===== src/rtl/bloco_controle.sv =====
// bloco_controle: traffic-light control FSM sequencing the 7 s / 5 s / 0.5 s timers.
// Optional pedestrian-request gating of the green phase under `PED_REQ_EN.
module bloco_controle #(
    parameter int YELLOW_HALVES = 4,
    parameter int PED_BLINKS    = 6
) (
    input  logic clk,
    input  logic rst,
    input  logic fim_7s,
    input  logic fim_5s,
    input  logic fim_05s,
`ifdef PED_REQ_EN
    input  logic pedido_pedestre,
    output logic pedido_pendente,
`endif
    output logic load_Reg7s,
    output logic clear_Reg7s,
    output logic load_Reg5s,
    output logic clear_Reg5s,
    output logic load_Reg05s,
    output logic clear_Reg05s,
    output logic carro_verde,
    output logic carro_amarelo,
    output logic carro_vermelho,
    output logic pedestre_verde,
    output logic pedestre_vermelho
);
    typedef enum logic [1:0] {VERDE, AMARELO, VERMELHO, PISCA} state_t;
    localparam logic [10:0] RST_OUTS = 11'b01000010001;
    state_t st, st_n;
    logic ent, ent_n, fim, go, last, req_ok;
    logic [3:0] hc, hc_n;
    logic [10:0] outs, outs_n;
`ifdef PED_REQ_EN
    logic pend, pend_n;
    assign req_ok = st != VERDE || pend || pedido_pedestre;
    assign pedido_pendente = pend;
`else
    assign req_ok = 1'b1;
`endif
    always_comb begin
        fim  = st == VERDE ? fim_7s : st == VERMELHO ? fim_5s : fim_05s;
        go   = !ent && fim && req_ok;
        last = hc == (st == AMARELO ? 4'(YELLOW_HALVES - 1) : 4'(PED_BLINKS - 1));
        st_n  = st;
        hc_n  = hc;
        ent_n = go;
        if (go) begin
            case (st)
                VERDE:    st_n = AMARELO;
                VERMELHO: begin st_n = PISCA; hc_n = 4'd0; end
                AMARELO, PISCA: begin
                    hc_n = last ? 4'd0 : hc + 4'd1;
                    st_n = !last ? st : st == AMARELO ? VERMELHO : VERDE;
                end
            endcase
        end
        // outputs are decoded from the next state so they leave the flops aligned with it
        outs_n = {st_n == VERDE && !ent_n, st_n == VERDE && ent_n,
                  st_n == VERMELHO && !ent_n, st_n == VERMELHO && ent_n,
                  st_n[0] && !ent_n, st_n[0] && ent_n,
                  st_n == VERDE, st_n == AMARELO, st_n[1], st_n == VERMELHO,
                  st_n == PISCA ? hc_n[0] : st_n != VERMELHO};
`ifdef PED_REQ_EN
        pend_n = (st == AMARELO && st_n == VERMELHO) ? 1'b0 :
                 (pedido_pedestre && !st[1]) ? 1'b1 : pend;
`endif
    end
    always_ff @(posedge clk or posedge rst) begin
        if (rst) begin
            st   <= VERDE;
            ent  <= 1'b1;
            hc   <= 4'd0;
            outs <= RST_OUTS;
`ifdef PED_REQ_EN
            pend <= 1'b0;
`endif
        end else begin
            st   <= st_n;
            ent  <= ent_n;
            hc   <= hc_n;
            outs <= outs_n;
`ifdef PED_REQ_EN
            pend <= pend_n;
`endif
        end
    end
    assign {load_Reg7s, clear_Reg7s, load_Reg5s, clear_Reg5s, load_Reg05s, clear_Reg05s,
            carro_verde, carro_amarelo, carro_vermelho, pedestre_verde, pedestre_vermelho} = outs;
endmodule


===== config.mk =====
export PLATFORM = ihp-sg13g2
export DESIGN_NAME = bloco_controle
export DESIGN_NICKNAME = d
export VERILOG_FILES = /design/src/rtl/bloco_controle.sv
export SDC_FILE = /design/constraint.sdc
export NUM_CORES = 1
export LEC_CHECK = 0
export ABC_CLOCK_PERIOD_IN_PS = 1700
export BUFFER_PORTS_ARGS = -buffer_cell sg13g2_buf_2
export CAP_MARGIN = 20
export CORE_AREA = 20 20 83 86
export CTS_CLUSTER_DIAMETER = 60
export DETAILED_ROUTE_END_ITERATION = 6
export DIE_AREA = 0 0 103 106
export GPL_TIMING_DRIVEN = 1
export PLACE_DENSITY = 0.64
export SLEW_MARGIN = 20
export SYNTH_ARGS = -nofsm -noshare
export SYNTH_HDL_FRONTEND = slang
export SYNTH_SLANG_ARGS = --single-unit

===== constraint.sdc =====
create_clock -name clk -period 1.7 [get_ports clk]
set_clock_uncertainty 0.1 [all_clocks]
set_input_delay 0.085 -clock clk [delete_from_list [all_inputs] [get_ports clk]]
set_output_delay 0.085 -clock clk [all_outputs]
set_load 0.01 [all_outputs]

==> results_dict.tcl, run 1 <==
set metrics [dict create \
    timing.final.crit_period_ns 1.18 \
    grt_usage_pct 3.20 \
    relSlewSlack_pct 90.4 \
    clock.fmax_mhz 850 \
    seq_power_share_pct 59.6 \
    avgSynthCellArea_um2 18.4 \
    end_kind "flip-flop" \
    vias 631 \
    yosys_warnings 1 \
    multi_input_area_um2 543 \
    worstMarginPinSlew_ns 0.240 \
    die-area_um2 10900 \
    nets 111 \
    netSwitchingPower_uw 360 \
    switching_share_pct 27.1 \
    critical_path_required_ns 1.66 \
    maxSlewViolCount 0 \
    yosys.area.top_type "dfrbpq_1" \
    yosys-top-cells-area "dfrbpq_1 56%, a21o_1 5.2%, o21ai_1 4.3%" \
    ys.flop_type "dfrbpq_1" \
    synthCells 80 \
    clock_latency_ns 0.18 \
    setup_viol 0 \
    wl_per_cell_um 21.8 \
    hp-class "input port to asynchronous set/reset pin" \
    drc 0 \
    drv_fanout 0 \
    synth_fp_nets 85 \
    clock_path_buffers 2 \
    internal-power_uw 970 \
    place_area_um2 1590 \
    clockPowerShare_pct 11.3 \
    dp.final_hpwl_um 1740 \
    yosys-top-cells-count "17 x dfrbpq_1, 7 x inv_1, 7 x o21ai_1" \
    critPathLaunchType "flip-flop" \
    combPwrFrac_pct 29.1 \
    routed_via_density 5.90 \
    drtPass1Iterations 4 \
    synth.top_cell.area_share_pct 56.5 \
    cts.sinks 17 \
    cts_tree "done" \
    core_um2 3770 \
    rows 16 \
    final.setup.tns_ns 0 \
    rsz0062_at_grt "no" \
    fin_crit_sh_pct 69.2 \
    grt_max_degree 9 \
    portBuffers 15 \
    ys_seq_area_share_pct 56.5 \
    grt_pass1_wl_um 3720 \
    die_w_um 103 \
    powerDensity_nw_per_um2 796 \
    nWellTaps 0 \
    power_mw 1.33 \
    status "complete, no violations" \
    arrival_ns 1.14 \
    criticalPathCategory "flip-flop to flip-flop" \
    nFillCells 231 \
    synth.most_common_cell "dfrbpq_1" \
    seq_area_um2 833 \
    fin_area_um2 1670 \
    grt-ovfl-total 0 \
    hold_viol_final 0 \
    htreeDepth 2 \
    final_util_pct 44.3 \
    routed_wl_um 2330 \
    ys_types 21 \
    drv_cap 0 \
    area_delta_synth_final_pct 13.3 \
    gp_congestion 0.467 \
    irDropWorstVdd_mv 3.18 \
    synth_area_um2 1480 \
    cts-root-buf "buf_2" \
    start_util_pct 39.1 \
    final_antenna_net_count 0 \
    critical_path_peak_fanout 7 \
    postCtsSetupBuffers 0 \
    p_leak_nw 140 \
    n_antenna_cell 0 \
    synth_seq_cells 17 \
    grt_pass1_vias 604 \
    cts_inserted_buffers 5 \
    cts.clk_slew.worst_paths_ns 0.05 \
    drtIter0Drc 44 \
    drive_gt1_share_pct 19.6 \
    die_h_um 106 \
    ios 16 \
    antenna_found_initial 0 \
]
## metal layers
metal	vias to the layer above	wire length (µm)	GRT usage (%)
Metal5	-	0	0
Metal4	0	54	0
Metal3	10	908	4.51
Metal2	284	1370	8.97
Metal1	337	-	-
## power by group through the flow
stage               Sequential [mW]  Clock [mW]  Combinational (mW)
finish                        0.792       0.151               0.387
global route                  0.800       0.175               0.437
CTS                           0.790       0.156               0.392
detailed placement            0.798           0               0.389
global placement              0.798           0               0.386
floorplan                     0.795           0               0.305
## path summary, 6_finish.rpt
path / startpoint / endpoint / slack [ns] / cells after the start
min in group clk: fim_7s / ent$_DFF_PP1_ / 0.17 / 4
setup / recovery: outs[2]$_DFF_PP0_ / hc[2]$_DFFE_PP0P_ / 0.52 / 5
hold reg to reg: outs[2]$_DFF_PP0_ / outs[9]$_DFF_PP1_ / 0.25 / 1
max in group asynchronous: rst / st[0]$_DFF_PP0_ / 1.18 / 3
setup reg to reg: outs[2]$_DFF_PP0_ / hc[2]$_DFFE_PP0P_ / 0.52 / 5
hold / removal: rst / outs[3]$_DFF_PP0_ / 0.02 / 2
## sequential cells by signal (all words and copies together) (netlist names)
signal,flops
ent,1
hc,4
outs,11
st,1
## layout make-up
type	instances	share of cell area, %
Sequential cell	17	49.8
Multi-Input combinational cell	53	32.5
Inverter	7	2.28
Clock inverter	3	0.977
Timing Repair Buffer	22	11.7
Clock buffer	5	2.71
## placed cells by master (no fill, tap or decap), types with 2 or more instances in the layout
| master | synthesis | final |
|---|---|---|
| buf_2 | 0 | 20 |
| dfrbpq_1 | 17 | 17 |
| inv_1 | 7 | 10 |
| o21ai_1 | 7 | 7 |
| a21o_1 | 6 | 6 |
| buf_1 | 0 | 6 |
| a21oi_1 | 5 | 5 |
| nand2b_1 | 5 | 5 |
| nand2_1 | 5 | 5 |
| and2_1 | 4 | 4 |
| nor3_1 | 4 | 4 |
| mux2_1 | 3 | 3 |
| nor2_1 | 3 | 3 |
| nor2b_1 | 2 | 2 |
| nand3_1 | 2 | 2 |
| nand3b_1 | 2 | 2 |
## logic make-up after synthesis
logic type,after synthesis,share of synthesized area [%]
compound gates,19,13.3
simple gates,30,18.8
flops,17,56.5
mux,3,3.69
xor+xnor,1,0.984
buf+inv,10,6.77
## metrics by stage
step | std cells | hold WS (ns) | setup slack (ns)
after global routing | 107 | 0.00897 | 0.460
final | 107 | 0.0237 | 0.523
after detailed placement | 98 | 0.189 | 0.538
after floorplan | 80 | 0.0625 | 0.680
after global placement | 98 | 0.188 | 0.561
after CTS | 107 | 0.0191 | 0.526
## repair_timing
item / in CTS / in global routing
resized for setup: 0 / 0
hold endpoints to repair: 1 / 0
hold buffers: 1 / 0
setup endpoints to repair: 0 / 0
## critical path, stage by stage, from the launching register on
cell and delay (ns):
dfrbpq_1 0.25, buf_1 0.19, nand3b_1 0.12, a21o_1 0.17, a21o_1 0.12, a21o_1 0.11
Note: power is estimated with default switching activity, not from simulation.
==> run 2, diff against run 1 <==
Settings changed: ABC_CLOCK_PERIOD_IN_PS 1700 to 1200.
Clock period 1.7 ns to 1.2 ns, I/O delays scaled along.
==> run 2 against run 1 <==
Net effect: worst hold slack improved by 0.11 ns; cell count is 2.8% higher; final area is 2.0% higher; via count grew 0.16%; wire length rose by 2.1%; count of clock-buffer cells in the layout did not move; worst setup slack lost 0.43 ns; total power increased by 43%; sequential share of layout area is 0.96 points lower; critical path depth is the same; non-clock buffer count rose by 3.
==> results_dict.tcl, run 2 (synthesized netlist as in run 1, its figures left out) <==
set metrics [dict create \
    regMostFlops "outs" \
    nets 114 \
    wl_metal2_um 1380 \
    irDropWorstVdd_mv 9.78 \
    switching_share_pct 27.2 \
    grt_usage_pct 3.35 \
    die_w_um 103 \
    rows 16 \
    portBuffers 15 \
    cts.clk_slew.worst_paths_ns 0.05 \
    maxSlewViolCount 0 \
    gp_congestion 0.467 \
    powerDensity_nw_per_um2 1120 \
    wl_metal3_um 951 \
    p_leak_nw 138 \
    core_um2 3770 \
    final_util_pct 45.1 \
    grt-ovfl-total 0 \
    relSlewSlack_pct 90.8 \
    cts_inserted_buffers 5 \
    timing.final.crit_period_ns 1.11 \
    grt_pass1_wl_um 3770 \
    crit_path_start "fim_05s" \
    r2r_start "st[0]$_DFF_PP0_" \
    cts-root-buf "buf_2" \
    cts.sinks 17 \
    dp.final_hpwl_um 1780 \
    end_kind "flip-flop" \
    nFillCells 229 \
    seq_power_share_pct 58.3 \
    hold_slack_ns 0.137 \
    final.setup.tns_ns 0 \
    routed_wl_um 2380 \
    crit_chain "dlygate4sd3_1 > buf_2 > nand4_1 > nor3_2 > xnor2_1" \
    status "complete, no violations" \
    area_delta_synth_final_pct 15.5 \
    die-area_um2 10900 \
    hold_viol_final 0 \
    criticalPathCategory "input port to flip-flop" \
    rsz0062_at_grt "no" \
    antenna_found_initial 0 \
    routed_via_density 5.75 \
    fin_crit_sh_pct 92.4 \
    internal-power_mw 1.39 \
    layout_common_cells "21 x buf_2, 17 x dfrbpq_1, 10 x inv_1" \
    final_antenna_net_count 0 \
    clock.fmax_mhz 902 \
    largest_register_ffs 11 \
    grt_pass1_vias 627 \
    arrival_ns 1.05 \
    drv_fanout 0 \
    worstMarginPinSlew_ns 0.231 \
    htreeDepth 2 \
    drive_gt1_share_pct 20.0 \
    cts_tree "done" \
    netSwitchingPower_uw 519 \
    ios 16 \
    drtIter0Drc 62 \
    die_h_um 106 \
    crit_family "buffers and inverters" \
    combPwrFrac_pct 30.3 \
    clockPowerShare_pct 11.3 \
    setup_viol 0 \
    critical_path_peak_fanout 7 \
    clock_latency_ns 0.18 \
    critPathLaunchType "input port" \
    start_util_pct 39.1 \
    cp_num_buf_inv 2 \
    worstHoldStart "fim_7s" \
    slowest_delay_ns 0.35 \
    n_antenna_cell 0 \
    metal4_wirelength_um 47 \
    drv_cap 0 \
    final_common_cell "buf_2" \
    vias 632 \
    postCtsSetupBuffers 0 \
    critical_path_required_ns 1.15 \
    reg_top3 "outs x11, hc x4" \
    grt_max_degree 9 \
    critPathSlowestCell "dlygate4sd3_1" \
    clock_path_buffers 2 \
    hp-class "input port to flip-flop" \
    drc 0 \
    nWellTaps 0 \
    drtPass1Iterations 4 \
    wl_per_cell_um 21.6 \
]
## run 2: what timing repair did
item                                   4_1_cts  5_1_grt
setup endpoints to repair                    0        3
resized for setup                            0        1
hold buffers                                 2        0
endpoints found under the hold margin        2        0
## run 2: worst reg2reg max path: cells and delay by family (launching register included)
family / cells / stage delay [ns]
muxes: 1 / 0.20
and+or+nand+nor: 2 / 0.33
DFF: 1 / 0.21
xor gates and xnor gates: 1 / 0.14
## run 2: cell type report
type	count	area (µm²)	share of cell area, %
Timing Repair Buffer	25	229	13.4
Clock inverter	3	16.3	0.958
Multi-Input combinational cell	53	543	31.8
Inverter	7	38.1	2.24
Sequential cell	17	833	48.9
Clock buffer	5	45.4	2.66
## run 2: path summary, 6_finish.rpt
path                                endpoint  slack [ns]  depth (start not counted)
max                        outs[2]$_DFF_PP0_        0.09                          5
min                            ent$_DFF_PP1_        0.14                          4
max reg2reg                outs[2]$_DFF_PP0_        0.09                          4
min reg2reg                outs[6]$_DFF_PP0_        0.23                          1
max in group asynchronous  outs[9]$_DFF_PP1_        0.31                          4
min in group asynchronous  outs[3]$_DFF_PP0_        0.40                          3
## run 2: per-stage QoR
| stage | total power, mW | std cells | worst slack [ns] | area [µm²] |
|---|---|---|---|---|
| floorplan | 1.56 | 80 | 0.180 | 1480 |
| global placement | 1.69 | 100 | 0.0528 | 1610 |
| finish | 1.91 | 110 | 0.0914 | 1700 |
| detailed placement | 1.69 | 100 | 0.0557 | 1610 |
| global route | 2.03 | 110 | 0.0106 | 1700 |
| CTS | 1.92 | 110 | 0.0420 | 1700 |
## run 2: power by group through the flow
stage	Combinational [mW]	Sequential (mW)	Clock [mW]
2_1_floorplan	0.433	1.13	0
4_1_cts	0.579	1.11	0.228
3_3_place_gp	0.567	1.12	0
5_1_grt	0.643	1.13	0.255
3_5_place_dp	0.570	1.12	0
6_report	0.578	1.11	0.216
## run 2: metal layers
metal | track usage, % | up-vias | share of wire, %
Metal4 | 0 | 0 | 2.0
Metal3 | 4.64 | 10 | 40
Metal5 | 0 | - | 0
Metal1 | - | 340 | -
Metal2 | 9.52 | 282 | 58
==> run 3, diff against run 2 <==
Settings changed: ABC_AREA from default to 1, PLACE_DENSITY 0.64 to 0.6.
==> run 3 against run 2 <==
Net effect: sequential power increased by 6%; sequential share of layout area rose by 1.9 points; total power increased by 10%; flip-flop and latch count stayed put; clock power is 6% higher; die area unchanged; global-route usage fell by 0.096 points; cell count increased by 2.7%; non-clock buffer count is 2 higher; via count fell by 1.4%; synthesized area fell by 8.5%; worst setup slack lost 0.026 ns.
==> results_dict.tcl, run 3 <==
set metrics [dict create \
    criticalPathCategory "flip-flop to flip-flop" \
    nets 117 \
    cts-hold-fix-buffers 0 \
    synth_seq_cells 17 \
    yosys.area.top_type "dfrbpq_1" \
    irDropWorstVdd_mv 7.00 \
    hold_viol_final 0 \
    drv_cap 0 \
    synth_area_um2 1350 \
    drtIter0Drc 75 \
    clock_path_buffers 2 \
    place_ws_ns 0.0153 \
    reg2reg_depth 10 \
    setup_ws_ns 0.0657 \
    reg_top3 "outs x11, hc x4" \
    gp_congestion 0.475 \
    vias 623 \
    dp.final_hpwl_um 1730 \
    nWellTaps 0 \
    avgSynthCellArea_um2 17.3 \
    status "complete, no violations" \
    arrival_ns 1.11 \
    p_leak_nw 140 \
    largest_register_ffs 11 \
    cts_tree "done" \
    ys_types 20 \
    start_util_pct 35.8 \
    maxSlewViolCount 0 \
    ys.flop_type "dfrbpq_1" \
    die_w_um 103 \
    clock.fmax_mhz 882 \
    synthCells 78 \
    cts.clk_slew.worst_paths_ns 0.06 \
    grt_pass1_vias 619 \
    final_antenna_net_count 0 \
    antenna_found_initial 0 \
    worstMarginPinSlew_ns 0.145 \
    end_kind "flip-flop" \
    ys_seq_area_share_pct 61.7 \
    wl_per_cell_um 21.6 \
    critical_path_required_ns 1.18 \
    grt_max_degree 9 \
    power_mw 2.10 \
    grt_usage_pct 3.26 \
    clock_latency_ns 0.19 \
    yosys_warnings 1 \
    die-area_um2 10900 \
    yosys-top-cells-count "17 x dfrbpq_1, 13 x nand2_1, 10 x inv_1" \
    critical_path_peak_fanout 7 \
    r2r-end "outs[0]$_DFF_PP1_" \
    drv_fanout 0 \
    cts_inserted_buffers 5 \
    powerDensity_nw_per_um2 1280 \
    final_common_cell "buf_2" \
    n_antenna_cell 0 \
    fin_crit_sh_pct 94.5 \
    grt-ovfl-total 0 \
    cts-root-buf "buf_2" \
    drtPass1Iterations 4 \
    drive_gt1_share_pct 31.0 \
    regMostFlops "outs" \
    hp-class "input port to asynchronous set/reset pin" \
    seq_area_um2 836 \
    drc 0 \
    multi_input_area_um2 430 \
    relSlewSlack_pct 94.2 \
    setup_viol 0 \
    synth.most_common_cell "dfrbpq_1" \
    rows 16 \
    cts.sinks 17 \
    portBuffers 15 \
    area_delta_synth_final_pct 21.9 \
    ios 16 \
    yosys-top-cells-area "dfrbpq_1 62%, nand2_1 7.0%, inv_1 4.0%" \
    routed_wl_um 2440 \
    synth.top_cell.area_share_pct 61.7 \
    routed_via_density 5.51 \
    nFillCells 238 \
    synth_fp_nets 83 \
    r2r_start "st[0]$_DFF_PP0_" \
    timing.final.crit_period_ns 1.13 \
    core_um2 3770 \
    htreeDepth 2 \
    layout_common_cells "21 x buf_2, 15 x dfrbpq_1, 12 x nand2_1, 12 x inv_1, 11 x buf_1" \
    critPathLaunchType "flip-flop" \
    grt_pass1_wl_um 3640 \
    reg2reg_slack_ns 0.07 \
    die_h_um 106 \
]
==> run 3: cell types whose count changed in the layout (fill, tap and decap cells not counted), sizes merged, moves of 5 or more <==
cell | previous run | this run
o21ai | 7 | 1
inv | 10 | 16
a21o | 6 | 0
nand2 | 5 | 16
nor2 | 3 | 8
==> run 3: timing repair <==
action                                  4_1_cts  5_1_grt
endpoints found under the hold margin         0        0
setup buffers                                 0        8
endpoints found under the setup margin        2        4
resized for setup                             1        3
pin swaps                                     0        2
cloned                                        0        0
==> run 3: logic make-up (layout without fill, tap and decap cells) <==
group / after synthesis / count (layout) / share of synthesized area (%)
compound gates: 9 / 9 / 6.58
flops: 17 / 17 / 61.7
simple gates: 39 / 39 / 25.0
buf+inv: 13 / 48 / 6.72
==> run 3: critical path, cell delays in order (launching register included) <==
cell	delay (ns)
dfrbpq_2	0.23
inv_8	0.04
nand3_1	0.08
nand3_1	0.09
buf_1	0.09
buf_1	0.08
nand3_1	0.09
nand2b_1	0.06
nand2_1	0.07
nor2_1	0.07
nor2_1	0.04
==> run 3: worst max-delay path by stage <==
stage / depth (start not counted) / startpoint / slack (ns) / endpoint
CTS: 9 / st[0]$_DFF_PP0_ / 0.02 / outs[0]$_DFF_PP1_
detailed placement: 8 / outs[2]$_DFF_PP0_ / 0.02 / outs[0]$_DFF_PP1_
finish: 10 / st[0]$_DFF_PP0_ / 0.07 / outs[0]$_DFF_PP1_
global route: 9 / st[0]$_DFF_PP0_ / -0.02 / outs[0]$_DFF_PP1_
global placement: 8 / outs[2]$_DFF_PP0_ / 0.003 / outs[0]$_DFF_PP1_
floorplan: 8 / outs[2]$_DFF_PP0_ / 0.12 / outs[0]$_DFF_PP1_
==> run 3: through the flow <==
step | setup TNS (ns) | hold WS, ns | utilization, % | cell area [µm²] | instances
floorplan | 0 | 0.127 | - | 1350 | 78
global placement | 0 | 0.189 | 40.2 | 1520 | 97
detailed placement | 0 | 0.189 | 40.2 | 1520 | 97
CTS | 0 | 0.0701 | 41.9 | 1580 | 105
global route | -0.0378 | 0.0706 | 43.6 | 1650 | 113
finish | 0 | 0.0699 | 43.6 | 1650 | 113
==> run 3: routing by layer <==
metal	up-vias	track usage, %	wire [µm]
Metal1	326	-	-
Metal3	19	4.64	957
Metal5	-	0	0
Metal2	278	9.06	1390
Metal4	0	0	92
==> run 3: layout make-up <==
cell class | instances | share of cell area [%]
flip-flops and latches | 17 | 50.8
multi-input cells | 48 | 26.1
inverters | 13 | 5.62
clock buffers | 5 | 2.76
clock inverters | 3 | 0.992
repair buffers | 27 | 13.7
==> run 3: power by group <==
| group | total [mW] | internal (mW) | switching [mW] |
|---|---|---|---|
| combinational | 0.699 | 0.286 | 0.414 |
| sequential | 1.18 | 1.08 | 0.0933 |
| clock | 0.228 | 0.0904 | 0.137 |
